===== src/rtl/alu_seq.sv =====
// alu_seq: handshaked ALU with single-cycle logic/arithmetic ops and iterative
// multi-cycle MUL/DIV/REM (radix-2, one bit per cycle). One operation in flight.
//
// Ports:
//   clk, rst            clock (rising edge), asynchronous active-high reset
//   in_valid / in_ready operand handshake; a, b, alu_control sampled on accept
//   out_valid/out_ready result handshake; result, zero, illegal held while valid
//
// Optional feature: define ALU_SHIFT_EN to add SLL (0011), SRL (0100) and SRA (0101).
// Without it those opcodes report illegal.
module alu_seq #(
    parameter int unsigned WIDTH = 32
) (
    input  logic             clk,
    input  logic             rst,
    input  logic             in_valid,
    output logic             in_ready,
    input  logic [WIDTH-1:0] a,
    input  logic [WIDTH-1:0] b,
    input  logic [3:0]       alu_control,
    output logic             out_valid,
    input  logic             out_ready,
    output logic [WIDTH-1:0] result,
    output logic             zero,
    output logic             illegal
);

    localparam int unsigned CW = $clog2(WIDTH + 1);

    localparam logic [3:0] OP_AND = 4'b0000;
    localparam logic [3:0] OP_OR  = 4'b0001;
    localparam logic [3:0] OP_ADD = 4'b0010;
    localparam logic [3:0] OP_SUB = 4'b0110;
    localparam logic [3:0] OP_SLT = 4'b0111;
    localparam logic [3:0] OP_NOR = 4'b1100;
    localparam logic [3:0] OP_MUL = 4'b1000;
    localparam logic [3:0] OP_DIV = 4'b1001;
    localparam logic [3:0] OP_REM = 4'b1010;
`ifdef ALU_SHIFT_EN
    localparam logic [3:0] OP_SLL = 4'b0011;
    localparam logic [3:0] OP_SRL = 4'b0100;
    localparam logic [3:0] OP_SRA = 4'b0101;
    localparam int unsigned SW = $clog2(WIDTH);
`endif

    typedef enum logic [1:0] {IDLE, BUSY, DONE} state_t;

    state_t           state, state_nx;
    logic [WIDTH-1:0] a_q, b_q;
    logic [3:0]       op_q;
    // acc: product (MUL) or partial remainder (DIV/REM)
    // aux: shifting multiplier (MUL) or dividend/quotient (DIV/REM)
    logic [WIDTH-1:0] acc, aux;
    logic [CW-1:0]    cnt;

    logic             is_multi;
    logic             finish;
    logic [WIDTH:0]   rem_shift;
    logic             rem_ge;
    logic [WIDTH-1:0] rem_diff;
    logic [WIDTH-1:0] single_res;
    logic             single_ill;
    logic [WIDTH-1:0] final_res;
    logic             final_ill;

    assign is_multi  = (alu_control == OP_MUL) || (alu_control == OP_DIV) || (alu_control == OP_REM);
    assign finish    = (state == BUSY) && (cnt == '0);
    // Restoring-division step: bring down the next dividend bit and trial-subtract.
    // A zero divisor always subtracts, giving all-ones quotient and remainder = a.
    assign rem_shift = {acc, aux[WIDTH-1]};
    assign rem_ge    = rem_shift >= {1'b0, b_q};
    assign rem_diff  = rem_shift[WIDTH-1:0] - b_q;

`ifdef ALU_SHIFT_EN
    logic [SW-1:0] shamt;
    assign shamt = b_q[SW-1:0];
`endif

    // Single-cycle ops, evaluated from the latched operands
    always_comb begin
        single_res = '0;
        single_ill = 1'b0;
        case (op_q)
            OP_AND: single_res = a_q & b_q;
            OP_OR:  single_res = a_q | b_q;
            OP_ADD: single_res = a_q + b_q;
            OP_SUB: single_res = a_q - b_q;
            OP_SLT: single_res = {{(WIDTH-1){1'b0}}, ($signed(a_q) < $signed(b_q))};
            OP_NOR: single_res = ~(a_q | b_q);
`ifdef ALU_SHIFT_EN
            OP_SLL: single_res = a_q << shamt;
            OP_SRL: single_res = a_q >> shamt;
            OP_SRA: single_res = WIDTH'($unsigned($signed(a_q) >>> shamt));
`endif
            default: single_ill = 1'b1;
        endcase
    end

    // Select the value committed when the op finishes
    always_comb begin
        final_res = single_res;
        final_ill = single_ill;
        case (op_q)
            OP_MUL: begin final_res = acc; final_ill = 1'b0; end
            OP_DIV: begin final_res = aux; final_ill = 1'b0; end
            OP_REM: begin final_res = acc; final_ill = 1'b0; end
            default: ;
        endcase
    end

    // State register
    always_ff @(posedge clk or posedge rst) begin
        if (rst) state <= IDLE;
        else     state <= state_nx;
    end

    // Next state; single-cycle ops pass through BUSY with a zero count
    always_comb begin
        state_nx = state;
        case (state)
            IDLE:    if (in_valid)  state_nx = BUSY;
            BUSY:    if (cnt == '0) state_nx = DONE;
            DONE:    if (out_ready) state_nx = IDLE;
            default: state_nx = IDLE;
        endcase
    end

    // Datapath and registered outputs
    always_ff @(posedge clk or posedge rst) begin
        if (rst) begin
            in_ready  <= 1'b1;
            out_valid <= 1'b0;
            result    <= '0;
            zero      <= 1'b0;
            illegal   <= 1'b0;
            a_q       <= '0;
            b_q       <= '0;
            op_q      <= '0;
            acc       <= '0;
            aux       <= '0;
            cnt       <= '0;
        end else begin
            in_ready  <= (state_nx == IDLE);
            out_valid <= (state_nx == DONE);
            case (state)
                IDLE: if (in_valid) begin
                    a_q  <= a;
                    b_q  <= b;
                    op_q <= alu_control;
                    acc  <= '0;
                    aux  <= (alu_control == OP_MUL) ? b : a;
                    cnt  <= is_multi ? CW'(WIDTH) : '0;
                end
                BUSY: if (!finish) begin
                    cnt <= cnt - CW'(1);
                    if (op_q == OP_MUL) begin
                        // Shift-add: add the shifted multiplicand for each set multiplier bit
                        if (aux[0]) acc <= acc + a_q;
                        a_q <= a_q << 1;
                        aux <= aux >> 1;
                    end else if (rem_ge) begin
                        acc <= rem_diff;
                        aux <= {aux[WIDTH-2:0], 1'b1};
                    end else begin
                        acc <= rem_shift[WIDTH-1:0];
                        aux <= {aux[WIDTH-2:0], 1'b0};
                    end
                end else begin
                    result  <= final_res;
                    zero    <= (final_res == '0);
                    illegal <= final_ill;
                end
                default: ;
            endcase
        end
    end

endmodule


===== config.mk =====
export PLATFORM = ihp-sg13g2
export DESIGN_NAME = alu_seq
export DESIGN_NICKNAME = d
export VERILOG_FILES = /design/src/rtl/alu_seq.sv
export SDC_FILE = /design/constraint.sdc
export NUM_CORES = 1
export LEC_CHECK = 0
export BUFFER_PORTS_ARGS = -buffer_cell sg13g2_buf_2
export CORE_UTILIZATION = 40
export DETAILED_ROUTE_END_ITERATION = 16
export PLACE_DENSITY = 0.62
export SYNTH_ARGS = -nofsm -noshare
export SYNTH_HDL_FRONTEND = slang
export SYNTH_SLANG_ARGS = --single-unit
export TNS_END_PERCENT = 100

===== constraint.sdc =====
create_clock -name clk -period 7.3 [get_ports clk]
set_input_delay 0.73 -clock clk [delete_from_list [all_inputs] [get_ports clk]]
set_output_delay 0.73 -clock clk [all_outputs]
set_load 0.05 [all_outputs]

# [Yosys cells after proc, flatten, opt, wreduce, memory -nomap -nowiden]
# Cells that the tools add are included.
[op_classes] addsub=5 magnitude_cmp=2 eq_ne=18 mux=28 bitwise=3 reduce_logical=17
[ops] operator="2-to-1 mux 32 bit" count=12
[ops] operator="one-hot mux 32 bit (2 select lines)" count=4
[ops] operator="one-hot mux 32 bit (6 select lines)" count=1
[ops] operator="adder 32 bit" count=2
[ops] operator="subtractor 32 bit" count=2
[ops] operator="greater-or-equal comparator 33 x 32 -> 1 bit" count=1
[ops] operator="AND 32 bit" count=1
[ops] operator="logical NOT 32 bit" count=1
[ops] operator="less-than comparator 32 bit" count=1
[ops] operator="NOT 32 bit" count=1
[ops] operator="bitwise OR 32 bit" count=1
[ops] operator="== test 4 bit (second input constant)" count=7
[ops] operator="2-to-1 mux 6 bit" count=3
[ops] operator="one-hot mux 6 bit (2 select lines)" count=1
[ops] operator="== test 4 x 3 -> 1 bit (second input constant)" count=2
[ops] operator="AND reduction 4 bit" count=2
[ops] operator="logical NOT 6 bit" count=1
[ops] operator="2-to-1 mux 2 bit" count=3
[ops] operator="one-hot mux 2 bit (3 select lines)" count=1
[ops] operator="OR reduction 6 bit" count=1
[ops] operator="subtractor 6 x 1 -> 6 bit (second input constant)" count=1
[ops] operator="== test 2 bit (second input constant)" count=2
[ops] operator="== test 4 x 1 -> 1 bit (second input constant)" count=1
[ops] operator="== test 4 x 2 -> 1 bit (second input constant)" count=1
[ops] operator="14 further kinds" count=20
[word_totals] regBits=176 out_inout_bits=36

# [Depth between registers and ports, before layout]
[depth] word_depth=6 depth_mapped=24 depth_no_buf=17

# [Least setup slack after synthesis]
# No wires, ideal clock.
[synth_timing] kind="reg2reg" startpoint="reg a_q[1]" endpoint="reg zero" setup_time_ns=0.118 arrival_ns=2.697 required_time_ns=7.182 path_slack_ns=4.485 stages_incl_launch_ff=25 synth_period_minus_slack_ns=2.815 cell_sequence="dfrbpq_1 > buf_4 > nor2_1 > buf_2 > nor4_1 > or2_1 > buf_2 > a221oi_1 > or4_1 > buf_1 > a21o_1 > a221oi_1 > or4_1 > buf_2 > a221oi_1 > buf_1 > o21ai_1 > and3_1 > buf_1 > nor3_1 > inv_1 > a21oi_1 > or4_1 > nor4_1 > a21o_1"
[synth_between] elab_chain_len=5 word_cells_on_any_way=9 cone_classes="add/sub: 2; order compare: 1; mux: 2; bitwise: 3; reduce/logical: 1"
[synth_lines] element="start, declared" line="49" text="logic [WIDTH-1:0] a_q, b_q;"
[synth_lines] element="start signal, assigned" line="159" text="a_q <= a_q << 1;"
[synth_lines] element="branches (longest 2 deep; another with subtractor 32 bit)"
[synth_lines] element="one-hot mux 32 bit (6 select lines) *" line="83" text="case (op_q)"
[synth_lines] element="one-hot mux 32 bit (2 select lines) *" line="103" text="case (op_q)"
[synth_lines] element="logical NOT 32 bit *" line="170" text="zero <= (final_res == '0);"
[synth_lines] element="end signal, assigned" line="170"
[synth_lines] element="end, declared" line="24" text="output logic zero,"
# Every way passes the cells marked *.
# A chain may end at the register's enable or synchronous reset.

# [Final worst setup path]
# Ends and elaborated chain as after synthesis.

==> flow_summary.ini <==
[power_and_ir_drop]
p_sw_mw = 3.36
switching_share_pct = 45.3
power_frac_seq_pct = 29.6
power.density_nw_per_um2 = 232
p_int_mw = 4.06
p_comb_share_pct = 56.7
clockPowerShare_pct = 13.7
irDropWorstVdd_mv = 4.80
p_leak_nw = 2810

[route]
dr.pass1.iters = 5
num_vias = 17800
routed_via_density = 7.05
drc_errors = 0
ant_nets = 0
drt_iter0_drc = 1184
routed_wl_um = 82300
wl_per_cell_um = 32.5

[sta]
max_slew_margin_pct = 66.4
max_freq_mhz = 246
rsz0062_at_grt = no
drv_fanout = 1
fin_crit_ns = 4.06
maxSlewViolCount = 0
setup_viol = 0
setup-tns-final_ns = 0
finalWorstSetupSlack_ns = 3.24
finClkSkew_ns = 0.0149
hold_violations = 0
post-route-period-util_pct = 55.6
worstMarginPinSlew_ns = 0.844

[cells_and_area]
seq_area_um2 = 8570
n_fill_cell = 4768
layout-drive-gt1-share_pct = 6.84
multiInputGateArea_um2 = 18800
final_common_cell = nand2_1
n_antenna_cell = 0
fin_nets = 2587
instances_no_fill = 2528
syn2layout_area_growth_pct = 5.55
layout_common_cells = nand2_1, o21ai_1, buf_1

[clocking]
cts_max_level = 5
cts.repair.resized = 0
clock_path_buffers = 3
clk_pin_slew_ns = 0.03
postCtsSetupRepairBufs = 0
cts_tree = built
hold_buffers = 0
cts_inserted_buffers = 49
numClockSinks = 175
clock_latency_ns = 0.40
root_buffer = buf_8

[floorplan]
taps = 0
fp.dieArea_um2 = 96500
coreArea_um2 = 74900
io_pins = 108
initial_core_util_pct = 40.6
die_y_um = 311
die_x_um = 311
rows = 72

[critical_path]
crit_fanout = 8
cp_slowest_stage_delay_ns = 0.40
cp_slowest_cell = nor4_1
worstReg2RegEnd = zero
start_kind = flip-flop
rr_startpoint = a_q[1]
rr_worst_depth = 17
reg2reg_slack_ns = 3.24
crit_type = flip-flop to flip-flop
required_ns = 7.58
path_cells = buf_1 > nand2b_1 > a221oi_1 > nor3_1 > o21ai_1 > a21oi_1 > nor2_1 > a21oi_1 > xor2_1 > a221oi_1 > nand4_1 > nor4_1 > nand4_1 > nor4_1 > nand4_1 > nor4_1 > a21o_1
arrival_ns = 4.34
crit_path_end = zero
critPathLaunch = a_q[1]
cp-end-kind = flip-flop

[global_route]
antenna_found_initial = 0
grt.total_usage_pct = 10.9
grt_overflow = 0
grt_max_degree = 17
grt_pass1_wl_um = 124000
grtUsagemetal4_pct = 0.487
use_metal2_pct = 25.6
grt_pass1_vias = 17400
busiest_layer = Metal2
grtUsagemetal3_pct = 18.4

[yosys]
synth_compound_area_share_pct = 22.7
synth-simple-area-share_pct = 26.0
synth.cell_area_um2 = 30400
syn-mean-instance-area_um2 = 12.6
ys_seq_area_share_pct = 28.2
yosysWarnings = 1
synth_comb_area_leader = simple AND/OR/NAND/NOR gates
yosysUniqueCellTypes = 35
synthMuxAreaShare_pct = 5.38
synthCells = 2415
yosys.area.top_type_share_pct = 28.2
synth_fp_nets = 2487
synth_area_leaders = dfrbpq_1, o21ai_1, nand2_1
synthXorXnorAreaFrac_pct = 7.69
yosysTopAreaCell = dfrbpq_1
synth-seq-cells = 175

[placement]
pre_cts_slack_ns = 3.29
io_buffers = 107
placed_cells = 2464
finalWeightedCongestion = 0.531
dp_hpwl_um = 65200

[min_path]
hold_class = flip-flop to flip-flop

[flow_run]
cap_violations = 0

[status]
violations = max-fanout violations
status = finished with violations
worst min-delay path by stage:
stage                     from         end  slack, ns  cells after the start
floorplan               cnt[3]      cnt[3]       0.27                      1
finish              result[15]  result[15]       0.28                      2
global route        result[20]  result[20]       0.30                      2
global placement    result[18]  result[18]       0.28                      2
CTS                 result[15]  result[15]       0.29                      2
detailed placement  result[15]  result[15]       0.28                      2
cells in the mapped netlist, drive strengths merged:
master,count
xor2,50
mux2,90
or4,8
nand2,293
nand2b,65
nand3,83
dfrbpq,175
nand4,32
buf,289
and2,45
nand3b,16
and3,11
inv,91
or3,7
o21ai,283
a221oi,70
xnor2,111
nor2,194
nor4,28
or2,26
a22oi,80
nor2b,53
a21oi,202
a21o,47
nor3,66
cell families (layout without fill, tap and decap cells):
| group | count (synthesis) | after routing |
|---|---|---|
| buffers and inverters | 380 | 493 |
| muxes | 90 | 90 |
| xor gates and xnor gates | 161 | 161 |
| DFF | 175 | 175 |
| AOI/OAI and AO/OA | 682 | 682 |
| and+or+nand+nor | 927 | 927 |
sequential cells by signal (all words and copies together) (netlist names), 4 cells and up:
name / count
cnt: 6
a_q: 32
acc: 32
result: 32
op_q: 4
b_q: 32
aux: 32
worst max-delay path, delay by kind of cell, from the launching register on:
kind | cells | cell delay (ns)
buf+inv | 1 | 0.20
flops | 1 | 0.20
simple gates | 9 | 2.10
xor+xnor | 1 | 0.14
compound gates | 6 | 1.32
power by group through the flow:
stage	clock network, mW	registers, mW	logic (mW)
detailed placement	0	2.20	4.10
CTS	1.02	2.19	4.12
finish	1.02	2.20	4.21
global placement	0	2.20	4.03
global route	1.07	2.24	4.61
floorplan	0	2.11	3.29
layout make-up:
cell class | count | area share [%]
multi-input combinational | 1860 | 58.5
sequential | 175 | 26.7
timing repair buffer | 338 | 8.26
clock buffer | 49 | 4.69
inverter | 91 | 1.56
clock inverter | 15 | 0.255
stage by stage:
| step | area, um^2 | hold WS, ns | util, % | total power [mW] |
|---|---|---|---|---|
| after detailed placement | 30500 | 0.278 | 40.7 | 6.30 |
| final | 32100 | 0.281 | 42.8 | 7.42 |
| after global routing | 32100 | 0.303 | 42.8 | 7.91 |
| after CTS | 32100 | 0.286 | 42.8 | 7.34 |
| after global placement | 30500 | 0.275 | 40.7 | 6.23 |
| after floorplan | 30400 | 0.271 | - | 5.39 |
metal layers:
layer / up-vias / wire [um] / part of all wire [%]
Metal1: 8643 / - / -
Metal2: 8388 / 38600 / 47
Metal3: 769 / 38600 / 47
Metal4: 20 / 4860 / 5.9
Metal5: - / 242 / 0.29
Power figures use the tool's default switching activity.
